File: config.mk
export PLATFORM = ihp-sg13g2
export DESIGN_NAME = regfile_wb_arbiter_flat
export DESIGN_NICKNAME = d
export VERILOG_FILES = /design/src/rtl/regfile_wb_arbiter_if.sv /design/src/rtl/regfile_wb_arbiter.sv /design/src/flat_wrapper.sv
export SDC_FILE = /design/constraint.sdc
export NUM_CORES = 1
export LEC_CHECK = 0
export BUFFER_PORTS_ARGS = -buffer_cell sg13g2_buf_2
export CORE_UTILIZATION = 35
export DETAILED_ROUTE_END_ITERATION = 10
export PLACE_DENSITY = 0.67
export SLEW_MARGIN = 20
export SYNTH_ARGS = -nofsm -noshare
export SYNTH_HDL_FRONTEND = slang
export SYNTH_SLANG_ARGS = --single-unit
File: constraint.sdc
create_clock -name clk -period 1.5 [get_ports clk]
set_clock_uncertainty 0.15 [all_clocks]
set_input_delay 0.225 -clock clk [delete_from_list [all_inputs] [get_ports clk]]
set_output_delay 0.225 -clock clk [all_outputs]
set_load 0.01 [all_outputs]
File: src/rtl/regfile_wb_arbiter_if.sv
// rtl/regfile_wb_arbiter_if.sv - writeback, scoreboard and register-file signal bundle
//
// Groups the ALU and memory writeback handshakes, the issue/flush/check
// scoreboard signals and the registered register-file write port.
// Modport slave : the arbiter (consumes valids, produces readies and rf_*).
// Modport master: the writeback sources, issue logic and register file.
interface regfile_wb_arbiter_if #(
    parameter int XLEN = 32,
    parameter int NREG = 32,
    parameter int AW   = 5
);
    logic            alu_valid;
    logic [AW-1:0]   alu_rd;
    logic [XLEN-1:0] alu_data;
    logic            alu_ready;
    logic            mem_valid;
    logic [AW-1:0]   mem_rd;
    logic [XLEN-1:0] mem_data;
    logic            mem_ready;
    logic            issue_valid;
    logic [AW-1:0]   issue_rd;
    logic            flush;
    logic [AW-1:0]   chk_rs1;
    logic [AW-1:0]   chk_rs2;
    logic            rs1_busy;
    logic            rs2_busy;
    logic            rf_we;
    logic [AW-1:0]   rf_w;
    logic [XLEN-1:0] rf_data;
    logic [NREG-1:0] busy_vec;

    modport slave (
        input  alu_valid, alu_rd, alu_data,
        output alu_ready,
        input  mem_valid, mem_rd, mem_data,
        output mem_ready,
        input  issue_valid, issue_rd, flush, chk_rs1, chk_rs2,
        output rs1_busy, rs2_busy,
        output rf_we, rf_w, rf_data, busy_vec
    );

    modport master (
        output alu_valid, alu_rd, alu_data,
        input  alu_ready,
        output mem_valid, mem_rd, mem_data,
        input  mem_ready,
        output issue_valid, issue_rd, flush, chk_rs1, chk_rs2,
        input  rs1_busy, rs2_busy,
        input  rf_we, rf_w, rf_data, busy_vec
    );
endinterface

File: src/rtl/regfile_wb_arbiter.sv
// rtl/regfile_wb_arbiter.sv - round-robin writeback arbiter with register scoreboard
//
// Ports:
//   clk   - system clock, all state updates on posedge
//   reset - synchronous, active-high reset
//   bus   - regfile_wb_arbiter_if.slave: ALU/MEM valid-ready writebacks,
//           issue/flush scoreboard control, rs1/rs2 busy lookup,
//           registered rf_we/rf_w/rf_data and debug busy_vec
module regfile_wb_arbiter #(
    parameter int XLEN = 32,
    parameter int NREG = 32,
    parameter int AW   = 5
) (
    input  logic                    clk,
    input  logic                    reset,
    regfile_wb_arbiter_if.slave     bus
);
    typedef enum logic {
        LAST_ALU = 1'b0,
        LAST_MEM = 1'b1
    } last_grant_e;

    last_grant_e     last_grant_q;
    logic            rf_we_q;
    logic [AW-1:0]   rf_w_q;
    logic [XLEN-1:0] rf_data_q;
    logic [NREG-1:0] busy_q;
    logic [NREG-1:0] busy_d;

    logic            alu_win;
    logic            mem_win;
    logic            accept;
    logic [AW-1:0]   acc_rd;
    logic [XLEN-1:0] acc_data;

    // Under contention the source that did not win last time gets the port.
    always_comb begin
        alu_win  = bus.alu_valid && (!bus.mem_valid || last_grant_q == LAST_MEM);
        mem_win  = bus.mem_valid && !alu_win;
        accept   = alu_win || mem_win;
        acc_rd   = alu_win ? bus.alu_rd   : bus.mem_rd;
        acc_data = alu_win ? bus.alu_data : bus.mem_data;
    end

    // Clear on commit, then flush, then set on issue: a newer writer to the
    // same register must stay visible, and issue survives a flush.
    always_comb begin
        busy_d = busy_q;
        if (rf_we_q && rf_w_q != '0) begin
            busy_d[rf_w_q] = 1'b0;
        end
        if (bus.flush) begin
            busy_d = '0;
        end
        if (bus.issue_valid && bus.issue_rd != '0) begin
            busy_d[bus.issue_rd] = 1'b1;
        end
        busy_d[0] = 1'b0;
    end

    always_ff @(posedge clk) begin
        if (reset) begin
            last_grant_q <= LAST_MEM;
            rf_we_q      <= 1'b0;
            rf_w_q       <= '0;
            rf_data_q    <= '0;
            busy_q       <= '0;
        end else begin
            busy_q <= busy_d;
            if (bus.alu_valid && bus.mem_valid) begin
                last_grant_q <= alu_win ? LAST_ALU : LAST_MEM;
            end
            // x0 writes complete the handshake but never reach the file;
            // rf_w/rf_data keep their old contents in that case.
            rf_we_q <= accept && acc_rd != '0;
            if (accept && acc_rd != '0) begin
                rf_w_q    <= acc_rd;
                rf_data_q <= acc_data;
            end
        end
    end

    assign bus.alu_ready = alu_win;
    assign bus.mem_ready = mem_win;
    assign bus.rf_we     = rf_we_q;
    assign bus.rf_w      = rf_w_q;
    assign bus.rf_data   = rf_data_q;
    assign bus.busy_vec  = busy_q;
    assign bus.rs1_busy  = busy_q[bus.chk_rs1];
    assign bus.rs2_busy  = busy_q[bus.chk_rs2];
endmodule
File: src/flat_wrapper.sv
// flat-port wrapper written by rule: the top's interface ports become plain ports
module regfile_wb_arbiter_flat 
#(
    parameter int XLEN = 32,
    parameter int NREG = 32,
    parameter int AW   = 5
)
  (clk, reset, bus_alu_valid, bus_alu_rd, bus_alu_data, bus_alu_ready, bus_mem_valid, bus_mem_rd, bus_mem_data, bus_mem_ready, bus_issue_valid, bus_issue_rd, bus_flush, bus_chk_rs1, bus_chk_rs2, bus_rs1_busy, bus_rs2_busy, bus_rf_we, bus_rf_w, bus_rf_data, bus_busy_vec);
  regfile_wb_arbiter_if #(.XLEN(XLEN), .NREG(NREG), .AW(AW)) bus_i ();
  input  logic clk;
  input  logic reset;
  input wire logic [$bits(bus_i.alu_valid)-1:0] bus_alu_valid;
  input wire logic [$bits(bus_i.alu_rd)-1:0] bus_alu_rd;
  input wire logic [$bits(bus_i.alu_data)-1:0] bus_alu_data;
  output wire logic [$bits(bus_i.alu_ready)-1:0] bus_alu_ready;
  input wire logic [$bits(bus_i.mem_valid)-1:0] bus_mem_valid;
  input wire logic [$bits(bus_i.mem_rd)-1:0] bus_mem_rd;
  input wire logic [$bits(bus_i.mem_data)-1:0] bus_mem_data;
  output wire logic [$bits(bus_i.mem_ready)-1:0] bus_mem_ready;
  input wire logic [$bits(bus_i.issue_valid)-1:0] bus_issue_valid;
  input wire logic [$bits(bus_i.issue_rd)-1:0] bus_issue_rd;
  input wire logic [$bits(bus_i.flush)-1:0] bus_flush;
  input wire logic [$bits(bus_i.chk_rs1)-1:0] bus_chk_rs1;
  input wire logic [$bits(bus_i.chk_rs2)-1:0] bus_chk_rs2;
  output wire logic [$bits(bus_i.rs1_busy)-1:0] bus_rs1_busy;
  output wire logic [$bits(bus_i.rs2_busy)-1:0] bus_rs2_busy;
  output wire logic [$bits(bus_i.rf_we)-1:0] bus_rf_we;
  output wire logic [$bits(bus_i.rf_w)-1:0] bus_rf_w;
  output wire logic [$bits(bus_i.rf_data)-1:0] bus_rf_data;
  output wire logic [$bits(bus_i.busy_vec)-1:0] bus_busy_vec;
  assign bus_i.alu_valid = bus_alu_valid;
  assign bus_i.alu_rd = bus_alu_rd;
  assign bus_i.alu_data = bus_alu_data;
  assign bus_alu_ready = bus_i.alu_ready;
  assign bus_i.mem_valid = bus_mem_valid;
  assign bus_i.mem_rd = bus_mem_rd;
  assign bus_i.mem_data = bus_mem_data;
  assign bus_mem_ready = bus_i.mem_ready;
  assign bus_i.issue_valid = bus_issue_valid;
  assign bus_i.issue_rd = bus_issue_rd;
  assign bus_i.flush = bus_flush;
  assign bus_i.chk_rs1 = bus_chk_rs1;
  assign bus_i.chk_rs2 = bus_chk_rs2;
  assign bus_rs1_busy = bus_i.rs1_busy;
  assign bus_rs2_busy = bus_i.rs2_busy;
  assign bus_rf_we = bus_i.rf_we;
  assign bus_rf_w = bus_i.rf_w;
  assign bus_rf_data = bus_i.rf_data;
  assign bus_busy_vec = bus_i.busy_vec;
  regfile_wb_arbiter #(.XLEN(XLEN), .NREG(NREG), .AW(AW)) u_core (.clk(clk), .reset(reset), .bus(bus_i));
endmodule
# Word-level counts from Yosys, hierarchy flattened
# Index checks and enable logic that the tools add are counted.
dict set report totals {
  reg_bits 71
  output_inout_bits 74
}
dict set report classes {
  magnitude_cmp 6
  mux 14
  bitwise_logic 3
  reduce_logical 15
}
# op count
set ops {}
lappend ops {{32-bit 2-to-1 mux} 4}
lappend ops {{32-bit AND} 1}
lappend ops {{32-bit NOT} 1}
lappend ops {{32-bit bitwise OR} 1}
lappend ops {{5-bit by 6-bit < comparator with 1-bit output (second input constant)} 4}
lappend ops {{5-bit nonzero test} 3}
lappend ops {{1-bit binary-select mux with 5-bit select} 2}
lappend ops {{1-bit demux with 5-bit select} 2}
lappend ops {{5-bit by 1-bit greater-or-equal comparator with 1-bit output (second input constant)} 2}
lappend ops {{1-bit logical AND} 8}
lappend ops {{1-bit 2-to-1 mux} 5}
lappend ops {{5-bit 2-to-1 mux} 1}
lappend ops {{1-bit zero test} 2}
lappend ops {{1-bit logical OR} 2}

# Logic depth before layout (Yosys ltp)
# Gate-level depths: netlist of run 1.
dict set report depth {
  ltp_word 10
  ltp_mapped 9
  mapped_depth_nobuf 6
}

# Worst setup path before layout of run 1
# OpenSTA, ideal clock, no wires.
dict set report synth_path {
  kind {input -> output}
  from {in bus_chk_rs2[0]}
  to {out bus_rs2_busy}
  t_arrival_ps 984
  required_ps 1125
  slack_ps 141
  path_stages 6
  cell_sequence {buf_2 > mux4_1 > nor2b_1 > a21oi_1 > and3_1 > nor4_1}
}
dict set report synth_via {
  elab_chain_cells 2
}
# item line_no
set synth_lines {}
lappend synth_lines {{from (decl)} flat_wrapper.sv:24} ;# input wire logic [$bits(bus_i.chk_rs2)-1:0] bus_chk_rs2;
lappend synth_lines {{1-bit binary-select mux with 5-bit select} regfile_wb_arbiter.sv:90} ;# assign bus.rs2_busy = busy_q[bus.chk_rs2];
lappend synth_lines {{1-bit 2-to-1 mux (implied by the code)} regfile_wb_arbiter.sv:90}
lappend synth_lines {{to (decl)} flat_wrapper.sv:26} ;# output wire logic [$bits(bus_i.rs2_busy)-1:0] bus_rs2_busy;
# No other way between the ends. The select of a mux whose other input is x is not followed.

# Worst setup path after layout of run 1
dict set report layout_path {
  from {reg u_core.busy_q[12] (netlist: u_core.bus.busy_vec[12])}
  to {out bus_rs2_busy}
}
dict set report layout_via {
  elab_chain_cells 2
}
# item line_no
set layout_lines {}
lappend layout_lines {{from (decl)} regfile_wb_arbiter.sv:27} ;# logic [NREG-1:0] busy_q;
lappend layout_lines {{from (signal assigned)} regfile_wb_arbiter.sv:69} ;# busy_q <= busy_d;
lappend layout_lines {{1-bit binary-select mux with 5-bit select} regfile_wb_arbiter.sv:90}
lappend layout_lines {{1-bit 2-to-1 mux (implied by the code)} regfile_wb_arbiter.sv:90}
# No other way between the ends. The select of a mux whose other input is x is not followed.

==> impl_metrics.json, run 1 <==
{
  "status": "complete, but fails checks",
  "ys_warn_count": 1,
  "synth_area_sq_um": 8280,
  "power.density_nw_per_um2": 493,
  "cts_max_level": 4,
  "finalHoldWorstSlack_ns": 0.0650,
  "area.growth.synth_to_final_pct": 37.2,
  "final_cell_mix": "176 x buf_2, 75 x nor2_1, 70 x tiehi",
  "synth_area_leaders": "dfrbpq_1 41%, mux2_1 8.1%, nor2_1 6.6%",
  "postLayoutCoreUtil_pct": 49.1,
  "rows": 40,
  "p_leak_nw": 802,
  "path_clk_slew_ns": 0.03,
  "drv_fanout": 1,
  "synth_top_cell_by_area": "dfrbpq_1",
  "clock_latency_ns": 0.29,
  "drt_wl_total_mm": 21.1,
  "fin_nets": 899,
  "antenna_found_initial": 0,
  "final-hold-violation-count": 0,
  "drv_slew": 0,
  "drive_gt1_share_pct": 29.1,
  "post-route-drc-count": 0,
  "cp-end-kind": "primary output",
  "rsz0062_at_grt": "true",
  "tritoncts": "built",
  "vias": 4458,
  "wire_per_inst_um": 26.0,
  "synth-seq-cells": 70,
  "grt_max_degree": 17,
  "syn_area_per_cell_sq_um": 15.9,
  "die_w_um": 189,
  "max_clock_freq_mhz": 681,
  "yosys.cell_types.count": 35,
  "postCtsHoldBufs": 0,
  "dp_hpwl_mm": 17.2,
  "cp.required_ns": 1.12,
  "routed_via_density": 5.49,
  "gp_congestion": 0.596,
  "dieArea_sq_um": 35700,
  "synthMuxAreaShare_pct": 13.2,
  "io-pin-count": 169,
  "gr-total-overflow": 0,
  "numClockSinks": 70,
  "setup_viol": 0,
  "clockBufferDepth": 2,
  "synth-compound-area-share_pct": 14.7,
  "worstSetupPathType": "reg -> out",
  "vdd_drop_max_mv": 7.73,
  "hold_path.class": "in -> reg",
  "syn_inst": 520,
  "crit_fanout": 4,
  "min_period_over_period_pct": 97.8,
  "cts_buffers": 17,
  "ant_nets": 0,
  "synth-simple-area-share_pct": 21.0,
  "setup_ws_ns": 0.0326,
  "worstMarginPinSlew_ns": 0.374,
  "period_needed_ns": 1.47,
  "taps": 0,
  "synth_seq_area_share_pct": 41.4,
  "grtUsageTotal_pct": 7.99,
  "diodes": 0,
  "cp-start-kind": "register",
  "maxCapViolations": 0,
  "root_buffer": "buf_8",
  "ys.flop_type": "dfrbpq_1",
  "synth_comb_area_leader": "simple AND/OR/NAND/NOR gates",
  "dr.pass1.iters": 4,
  "die_h_um": 189,
  "dp_slack_ns": 0.0172,
  "relSlewSlack_pct": 85.1,
  "final_common_cell": "buf_2",
  "grt_pass1_wl_mm": 32.8,
  "violations": "fanout limit",
  "core-area_sq_um": 23200,
  "synth_xor_xnor_area_share_pct": 0.175,
  "synth_top_area_share_pct": 41.4,
  "io_buffer_count": 167,
  "drt_iter0_markers": 190,
  "initial_utilization_pct": 35.8,
  "arrival_ns": 1.09,
  "grt_pass1_vias": 4923
}
[logic make-up (layout without fill, tap and decap cells)]
logic type | Yosys count | after routing
other | 2 | 71
and+or+nand+nor | 206 | 206
buffers and inverters | 88 | 311
xor gates and xnor gates | 1 | 1
DFF | 70 | 70
AOI/OAI and AO/OA | 105 | 105
muxes | 48 | 48
[per-stage QoR]
step / setup TNS [ns] / instance area [sq um] / power, mW / instances
after floorplan: 0 / 8790 / 3.07 / 589
after global placement: 0 / 10400 / 3.33 / 771
after detailed placement: 0 / 10400 / 3.34 / 771
after CTS: 0 / 11300 / 5.63 / 804
after global routing: -0.100 / 11400 / 5.79 / 812
final: 0 / 11400 / 5.60 / 812
[cells in the mapped netlist, types with 11 or more instances]
master / n
a21oi_1: 21
a221oi_1: 37
a22oi_1: 32
buf_1: 28
dfrbpq_1: 70
inv_1: 43
mux2_1: 37
mux4_1: 11
nand2_1: 35
nand2b_1: 11
nor2_1: 75
nor2b_1: 40
nor3_1: 11
o21ai_1: 13
[power breakdown]
group,switching [mW],internal (mW)
clock network,0.660,1.61
logic,0.319,0.326
registers,0.0423,2.64
total,1.02,4.58
[cell type report]
type                       instances  area, sq um
clock buffer                      17          749
sequential                        70         3470
timing repair buffer             240         2240
inverter                          44          245
fill                            1384        11800
tie                               71          515
multi-input combinational        360         4090
clock inverter                    10         54.4
[final timing paths]
check             depth (start not counted)                                 from  slack (ns)                             endpoint
hold / removal                            4                        bus_mem_valid        0.07     u_core.last_grant_q$_SDFFE_PP1P_
hold reg to reg                           2  u_core.bus.rf_data[13]$_SDFFE_PP0P_        0.16  u_core.bus.rf_data[13]$_SDFFE_PP0P_
setup / recovery                          6   u_core.bus.busy_vec[12]$_SDFF_PP0_        0.03                         bus_rs2_busy
setup reg to reg                          8     u_core.last_grant_q$_SDFFE_PP1P_        0.11   u_core.bus.rf_data[6]$_SDFFE_PP0P_
[routing by layer]
metal   vias up  track usage, %  wire (um)
Metal4        0           0.188        546
Metal2     1992            17.6       9780
Metal3       78            14.4      10800
Metal5        -               0          0
Metal1     2388               -          -
[sequential cells by signal, indices dropped and copies added, names as in the netlist]
| register | cells |
|---|---|
| u_core.bus.busy_vec | 31 |
| u_core.bus.rf_w | 5 |
| u_core.last_grant_q | 1 |
| u_core.bus.rf_data | 32 |
| u_core.bus.rf_we | 1 |
[worst max-delay path, stage by stage (launching register included)]
cell and delay, ns:
dfrbpq_2 0.21, mux4_1 0.18, nor2b_2 0.10, a21oi_1 0.04
and3_1 0.09, nor4_2 0.08, buf_2 0.11
[repair_timing]
item	in CTS	in global routing
resized for setup	16	14
setup buffers	8	8
pin swaps	5	9
setup endpoints to repair	2	7
No activity file was read; power rests on OpenSTA's default activity.
==> inputs of run 2 (changes only) <==
Settings changed: ABC_AREA set to 1, CTS_BUF_LIST set to sg13g2_buf_2.
==> impl_metrics.json, run 2 <==
{
  "status": "complete, but fails checks",
  "violations": "fanout limit, setup timing",
  "ant_nets": 0,
  "arrival_ns": 1.18,
  "maxCapViolations": 0,
  "min_period_over_period_pct": 103,
  "power.density_nw_per_um2": 360,
  "worstSetupPathType": "reg -> out",
  "grt_pass1_vias": 5066,
  "dp_slack_ns": -0.0683,
  "initial_utilization_pct": 36.1,
  "reg2reg_depth": 6,
  "hold_path.class": "in -> reg",
  "regToRegSetupSlack_ns": 0.04,
  "cp-end-kind": "primary output",
  "antenna_found_initial": 0,
  "worstReg2RegStart": "u_core.last_grant_q$_SDFFE_PP1P_",
  "grt_max_degree": 17,
  "synth_area_sq_um": 8500,
  "area.growth.synth_to_final_pct": 31.8,
  "synthMostInstantiatedCell": "nand2_1",
  "comb_power_share_pct": 17.1,
  "drt_wl_total_mm": 22.2,
  "ys.flop_type": "dfrbpq_1",
  "synth_seq_area_share_pct": 40.3,
  "clockBufferDepth": 2,
  "vdd_drop_max_mv": 5.01,
  "final_common_cell": "buf_2",
  "drv_slew": 0,
  "p_total_mw": 4.04,
  "path_clk_slew_ns": 0.06,
  "cts_buffers": 17,
  "fin_nets": 1052,
  "r2r_end": "u_core.last_grant_q$_SDFFE_PP1P_",
  "p_leak_nw": 809,
  "grtUsageTotal_pct": 8.07,
  "root_buffer": "buf_2",
  "clockPowerShare_pct": 16.9,
  "fin_cells": 965,
  "final_cell_mix": "203 x buf_2, 122 x nand2_1, 93 x a21oi_1",
  "routed_via_density": 5.12,
  "vias": 4938,
  "cp.required_ns": 1.12,
  "dr.pass1.iters": 4,
  "postLayoutCoreUtil_pct": 47.6,
  "cp_slowest_cell": "dfrbpq_2",
  "setup_ws_ns": -0.0513,
  "synth.top_cells.by_count": "123 x nand2_1, 96 x a21oi_1, 89 x nand3_1, 70 x dfrbpq_1, 62 x nor2_2",
  "grt_pass1_wl_mm": 33.2,
  "gp_congestion": 0.581,
  "seqPwrFrac_pct": 66.0,
  "whs_path_depth": 4,
  "hold_path_end": "u_core.bus.busy_vec[3]$_SDFF_PP0_",
  "synth_area_leaders": "dfrbpq_1 40%, nand2_1 11%, a21oi_1 10%",
  "io-pin-count": 169,
  "syn_area_per_cell_sq_um": 13.2,
  "dp_hpwl_mm": 17.9,
  "setup-tns-final_ns": -0.0513,
  "gr-total-overflow": 0,
  "finalInstanceArea_sq_um": 11200,
  "cp-start-kind": "register",
  "tritoncts": "built",
  "taps": 0,
  "die_h_um": 191,
  "final-hold-violation-count": 0,
  "crit_fanout": 2,
  "clock_latency_ns": 0.34,
  "rows": 40,
  "syn_inst": 644,
  "rsz0062_at_grt": "true",
  "core-area_sq_um": 23500,
  "wire_per_inst_um": 23.0,
  "die_w_um": 191,
  "synth-seq-cells": 70,
  "worstMarginPinSlew_ns": 0.366,
  "synth_top_cell_by_area": "dfrbpq_1",
  "crit_chain": "inv_2, a21oi_2, o21ai_1, nand3_1, nand2b_1, o21ai_1, nand2b_1, nand2_1, buf_2",
  "drv_fanout": 1,
  "period_needed_ns": 1.55,
  "ys_warn_count": 1,
  "dpl_cell_area_sq_um": 10600,
  "post-route-drc-count": 0,
  "drive_gt1_share_pct": 32.0,
  "largest_reg_flops": 32,
  "yosys.cell_types.count": 26,
  "synth_top_area_share_pct": 40.3,
  "dieArea_sq_um": 36400,
  "io_buffer_count": 167,
  "drt_iter0_markers": 252,
  "numClockSinks": 70,
  "min_from": "bus_issue_rd[2]",
  "max_clock_freq_mhz": 645,
  "cts_max_level": 4,
  "setup_viol": 1,
  "switching_share_pct": 21.6,
  "p_int_mw": 3.16,
  "slowest_delay_ns": 0.22,
  "finalHoldWorstSlack_ns": 0.0371,
  "diodes": 0,
  "relSlewSlack_pct": 85.4,
  "dp.cells": 916,
  "p_sw_uw": 871
}
==> run 2: layout make-up <==
type | count | area, sq um
Sequential cell | 70 | 3460
Clock buffer | 17 | 154
Clock inverter | 10 | 54.4
Multi-Input combinational cell | 488 | 4360
Tie cell | 71 | 515
Inverter | 45 | 269
Fill cell | 1492 | 12300
Timing Repair Buffer | 264 | 2390
==> run 2: power groups by stage <==
stage	logic [mW]	registers (mW)	clock network, mW
global placement	0.653	2.71	0
finish	0.689	2.67	0.682
detailed placement	0.660	2.71	0
CTS	0.670	2.66	0.711
global route	0.765	2.67	0.782
floorplan	0.384	2.72	0
==> run 2: worst max-delay path: cells and delay by family, from the launching register on <==
family                 cells  cell delay (ns)
AND/OR/NAND/NOR            4             0.24
flip-flops                 1             0.22
buffers and inverters      2             0.12
AO/OA/AOI/OAI              3             0.26
==> run 2: cell families (layout without fill, tap and decap cells) <==
family	count (synthesis)	count (layout)	synth area share, %
compound gates	129	129	13.8
buf+inv	84	336	8.47
flops	70	70	40.3
mux	1	1	0.213
other cells	2	71	0.171
simple gates	358	358	37.0
==> run 2: routing by layer <==
metal / up-vias / routed length [um] / global-route usage, % / share of wire [%]
Metal3: 90 / 10900 / 14.2 / 49
Metal1: 2731 / - / - / -
Metal2: 2117 / 10800 / 18.5 / 49
Metal5: - / 0 / 0 / 0
Metal4: 0 / 551 / 0.0122 / 2.5
==> run 2: worst max-delay path by stage <==
stage | from | to | depth (start not counted)
after floorplan | bus_chk_rs2[2] | bus_rs2_busy | 9
after global placement | bus_mem_valid | u_core.bus.rf_data[24]$_SDFFE_PP0P_ | 12
after detailed placement | bus_mem_valid | u_core.bus.rf_data[6]$_SDFFE_PP0P_ | 13
after CTS | u_core.bus.busy_vec[3]$_SDFF_PP0_ | bus_rs2_busy | 9
after global routing | u_core.bus.busy_vec[3]$_SDFF_PP0_ | bus_rs2_busy | 9
final | u_core.bus.busy_vec[3]$_SDFF_PP0_ | bus_rs2_busy | 9
==> run 2: timing repair <==
action                                  4_1_cts  5_1_grt
setup buffers                                 8        6
hold buffers                                  3        5
endpoints found under the setup margin        9       38
endpoints found under the hold margin         4        7
resized for setup                            20       23
pin swaps                                     5        8
==> inputs of run 3 (changes only) <==
--- a/config.mk
+++ b/config.mk
@@ -7,3 +7,2 @@
 export LEC_CHECK = 0
-export ABC_AREA = 1
 export BUFFER_PORTS_ARGS = -buffer_cell sg13g2_buf_2
==> constraint.sdc (replaced) <==
create_clock -name clk -period 1.5 [get_ports clk]
set_clock_uncertainty 0.15 [all_clocks]
set_input_delay 0.3 -clock clk [delete_from_list [all_inputs] [get_ports clk]]
set_output_delay 0.3 -clock clk [all_outputs]
set_load 0.01 [all_outputs]
==> impl_metrics.json, run 3 (synthesis results as in run 1) <==
{
  "grt_util_metal4_pct": 0.0751,
  "cts_max_level": 4,
  "drv_slew": 0,
  "post-route-drc-count": 0,
  "regToRegSetupSlack_ns": 0.11,
  "cp_slowest_cell": "dfrbpq_2",
  "cp.required_ns": 1.05,
  "diodes": 0,
  "reg2reg_depth": 9,
  "antenna_found_initial": 0,
  "relSlewSlack_pct": 84.4,
  "grt_pass1_vias": 4809,
  "r2r_end": "u_core.bus.rf_data[25]$_SDFFE_PP0P_",
  "fin_cells": 819,
  "die_h_um": 189,
  "ant_nets": 0,
  "slowest_delay_ns": 0.24,
  "final_common_cell": "buf_2",
  "fin_nets": 906,
  "drv_fanout": 1,
  "setup-tns-final_ns": -0.191,
  "vdd_drop_max_mv": 6.14,
  "cts_buffers": 17,
  "dp.cells": 778,
  "drive_gt1_share_pct": 28.3,
  "io-pin-count": 169,
  "crit_buf_inv": 1,
  "dr.pass1.iters": 4,
  "whs_path_depth": 4,
  "core-area_sq_um": 23200,
  "maxCapViolations": 0,
  "min_period_over_period_pct": 106,
  "critical-path-top-delay-family": "compound AO/OA/AOI/OAI gates",
  "setup_viol": 2,
  "dieArea_sq_um": 35700,
  "power.density_nw_per_um2": 368,
  "clock_latency_ns": 0.32,
  "cp-start-kind": "register",
  "arrival_ns": 1.15,
  "routed_via_density": 5.51,
  "min_from": "bus_mem_valid",
  "rows": 40,
  "final_cell_mix": "195 x buf_2, 75 x nor2_1, 70 x tiehi",
  "gp_congestion": 0.607,
  "io_buffer_count": 167,
  "grt_max_degree": 17,
  "worstReg2RegStart": "u_core.last_grant_q$_SDFFE_PP1P_",
  "final-seq-area_sq_um": 3460,
  "die_w_um": 189,
  "dp_slack_ns": -0.0889,
  "final-hold-violation-count": 0,
  "numClockSinks": 70,
  "p_leak_nw": 817,
  "max_clock_freq_mhz": 626,
  "rsz0062_at_grt": "true",
  "dp_hpwl_mm": 17.0,
  "initial_utilization_pct": 35.8,
  "gr-total-overflow": 0,
  "wire_per_inst_um": 25.5,
  "root_buffer": "buf_2",
  "path_clk_slew_ns": 0.07,
  "multi_input_area_sq_um": 4090,
  "taps": 0,
  "drt_wl_total_mm": 20.9,
  "cp-end-kind": "primary output",
  "crit_chain": "nand2b_1, o21ai_1, a22oi_1, a21oi_2, nor4_2, buf_2",
  "drt_iter0_markers": 217,
  "crit_fanout": 4,
  "vias": 4515,
  "setup_ws_ns": -0.0970,
  "hold_path.class": "in -> reg",
  "largest_reg_flops": 32,
  "grt_use_metal2_pct": 17.2,
  "tritoncts": "built",
  "nFillCells": 1427,
  "hold_path_end": "u_core.last_grant_q$_SDFFE_PP1P_",
  "worstMarginPinSlew_ns": 0.392,
  "worstSetupPathType": "reg -> out",
  "grt_pass1_wl_mm": 32.0,
  "clockBufferDepth": 2,
  "busiest_layer": "Metal2",
  "violations": "fanout limit, setup timing",
  "period_needed_ns": 1.60,
  "grtUsageTotal_pct": 7.86,
  "status": "complete, but fails checks",
  "grt_util_metal3_pct": 14.4,
  "area.growth.synth_to_final_pct": 30.9
}
-- run 3: cell count changes in the layout (fill, tap and decap cells not counted), moves of 36 or more --
cell      delta
a221oi_1    +37
a21oi_1     -74
nand3_1     -83
mux2_1      +36
nor2_2      -62
nand2_1     -88
nor2_1      +59
-- run 3: timing repair --
action / in CTS / in global routing
gates cloned: 0 / 0
hold buffers: 1 / 0
endpoints found under the hold margin: 4 / 0
resized for setup: 18 / 5
setup buffers: 9 / 4
pin swaps: 4 / 1
endpoints found under the setup margin: 3 / 4
-- run 3: area by class of cell --
| class | count | share of cell area (%) |
|---|---|---|
| Timing Repair Buffer | 247 | 21.4 |
| Tie cell | 71 | 4.75 |
| Sequential cell | 70 | 31.9 |
| Clock buffer | 17 | 1.42 |
| Inverter | 44 | 2.26 |
| Clock inverter | 10 | 0.502 |
| Multi-Input combinational cell | 360 | 37.7 |
-- run 3: report_power, final --
part	total [mW]	internal (mW)	switching, mW
clock	0.680	0.240	0.438
sequential	2.66	2.61	0.0413
combinational	0.658	0.337	0.321
total	3.99	3.19	0.801
-- run 3: worst max path at each step --
stage / start / slack (ns) / depth (start not counted) / to
floorplan: bus_chk_rs2[0] / 0.04 / 6 / bus_rs2_busy
global placement: bus_chk_rs2[0] / -0.06 / 7 / bus_rs2_busy
detailed placement: bus_chk_rs2[0] / -0.09 / 7 / bus_rs2_busy
CTS: u_core.bus.busy_vec[13]$_SDFF_PP0_ / -0.12 / 7 / bus_rs1_busy
global route: u_core.bus.busy_vec[13]$_SDFF_PP0_ / -0.22 / 7 / bus_rs1_busy
finish: u_core.bus.busy_vec[25]$_SDFF_PP0_ / -0.1 / 6 / bus_rs2_busy
-- run 3: per-layer routing --
metal | share of wire (%) | routed length [um]
Metal2 | 46 | 9670
Metal3 | 52 | 10800
Metal4 | 2.0 | 407
Metal5 | 0.0048 | 1
-- run 3: metrics by stage --
step	cell area [sq um]	power, mW	util, %	hold slack [ns]
after CTS	10800	4.01	46.5	0.0915
after floorplan	8800	3.07	-	0.157
after detailed placement	10400	3.33	45.0	0.144
after global routing	10800	4.17	46.8	0.0710
after global placement	10400	3.33	45.0	0.141
final	10800	3.99	46.8	0.112
-- run 3: worst min-delay path: stages --
cell and delay, ns:
buf_2 0.08, nand2_1 0.05, xor2_1 0.06, nand2b_1 0.04
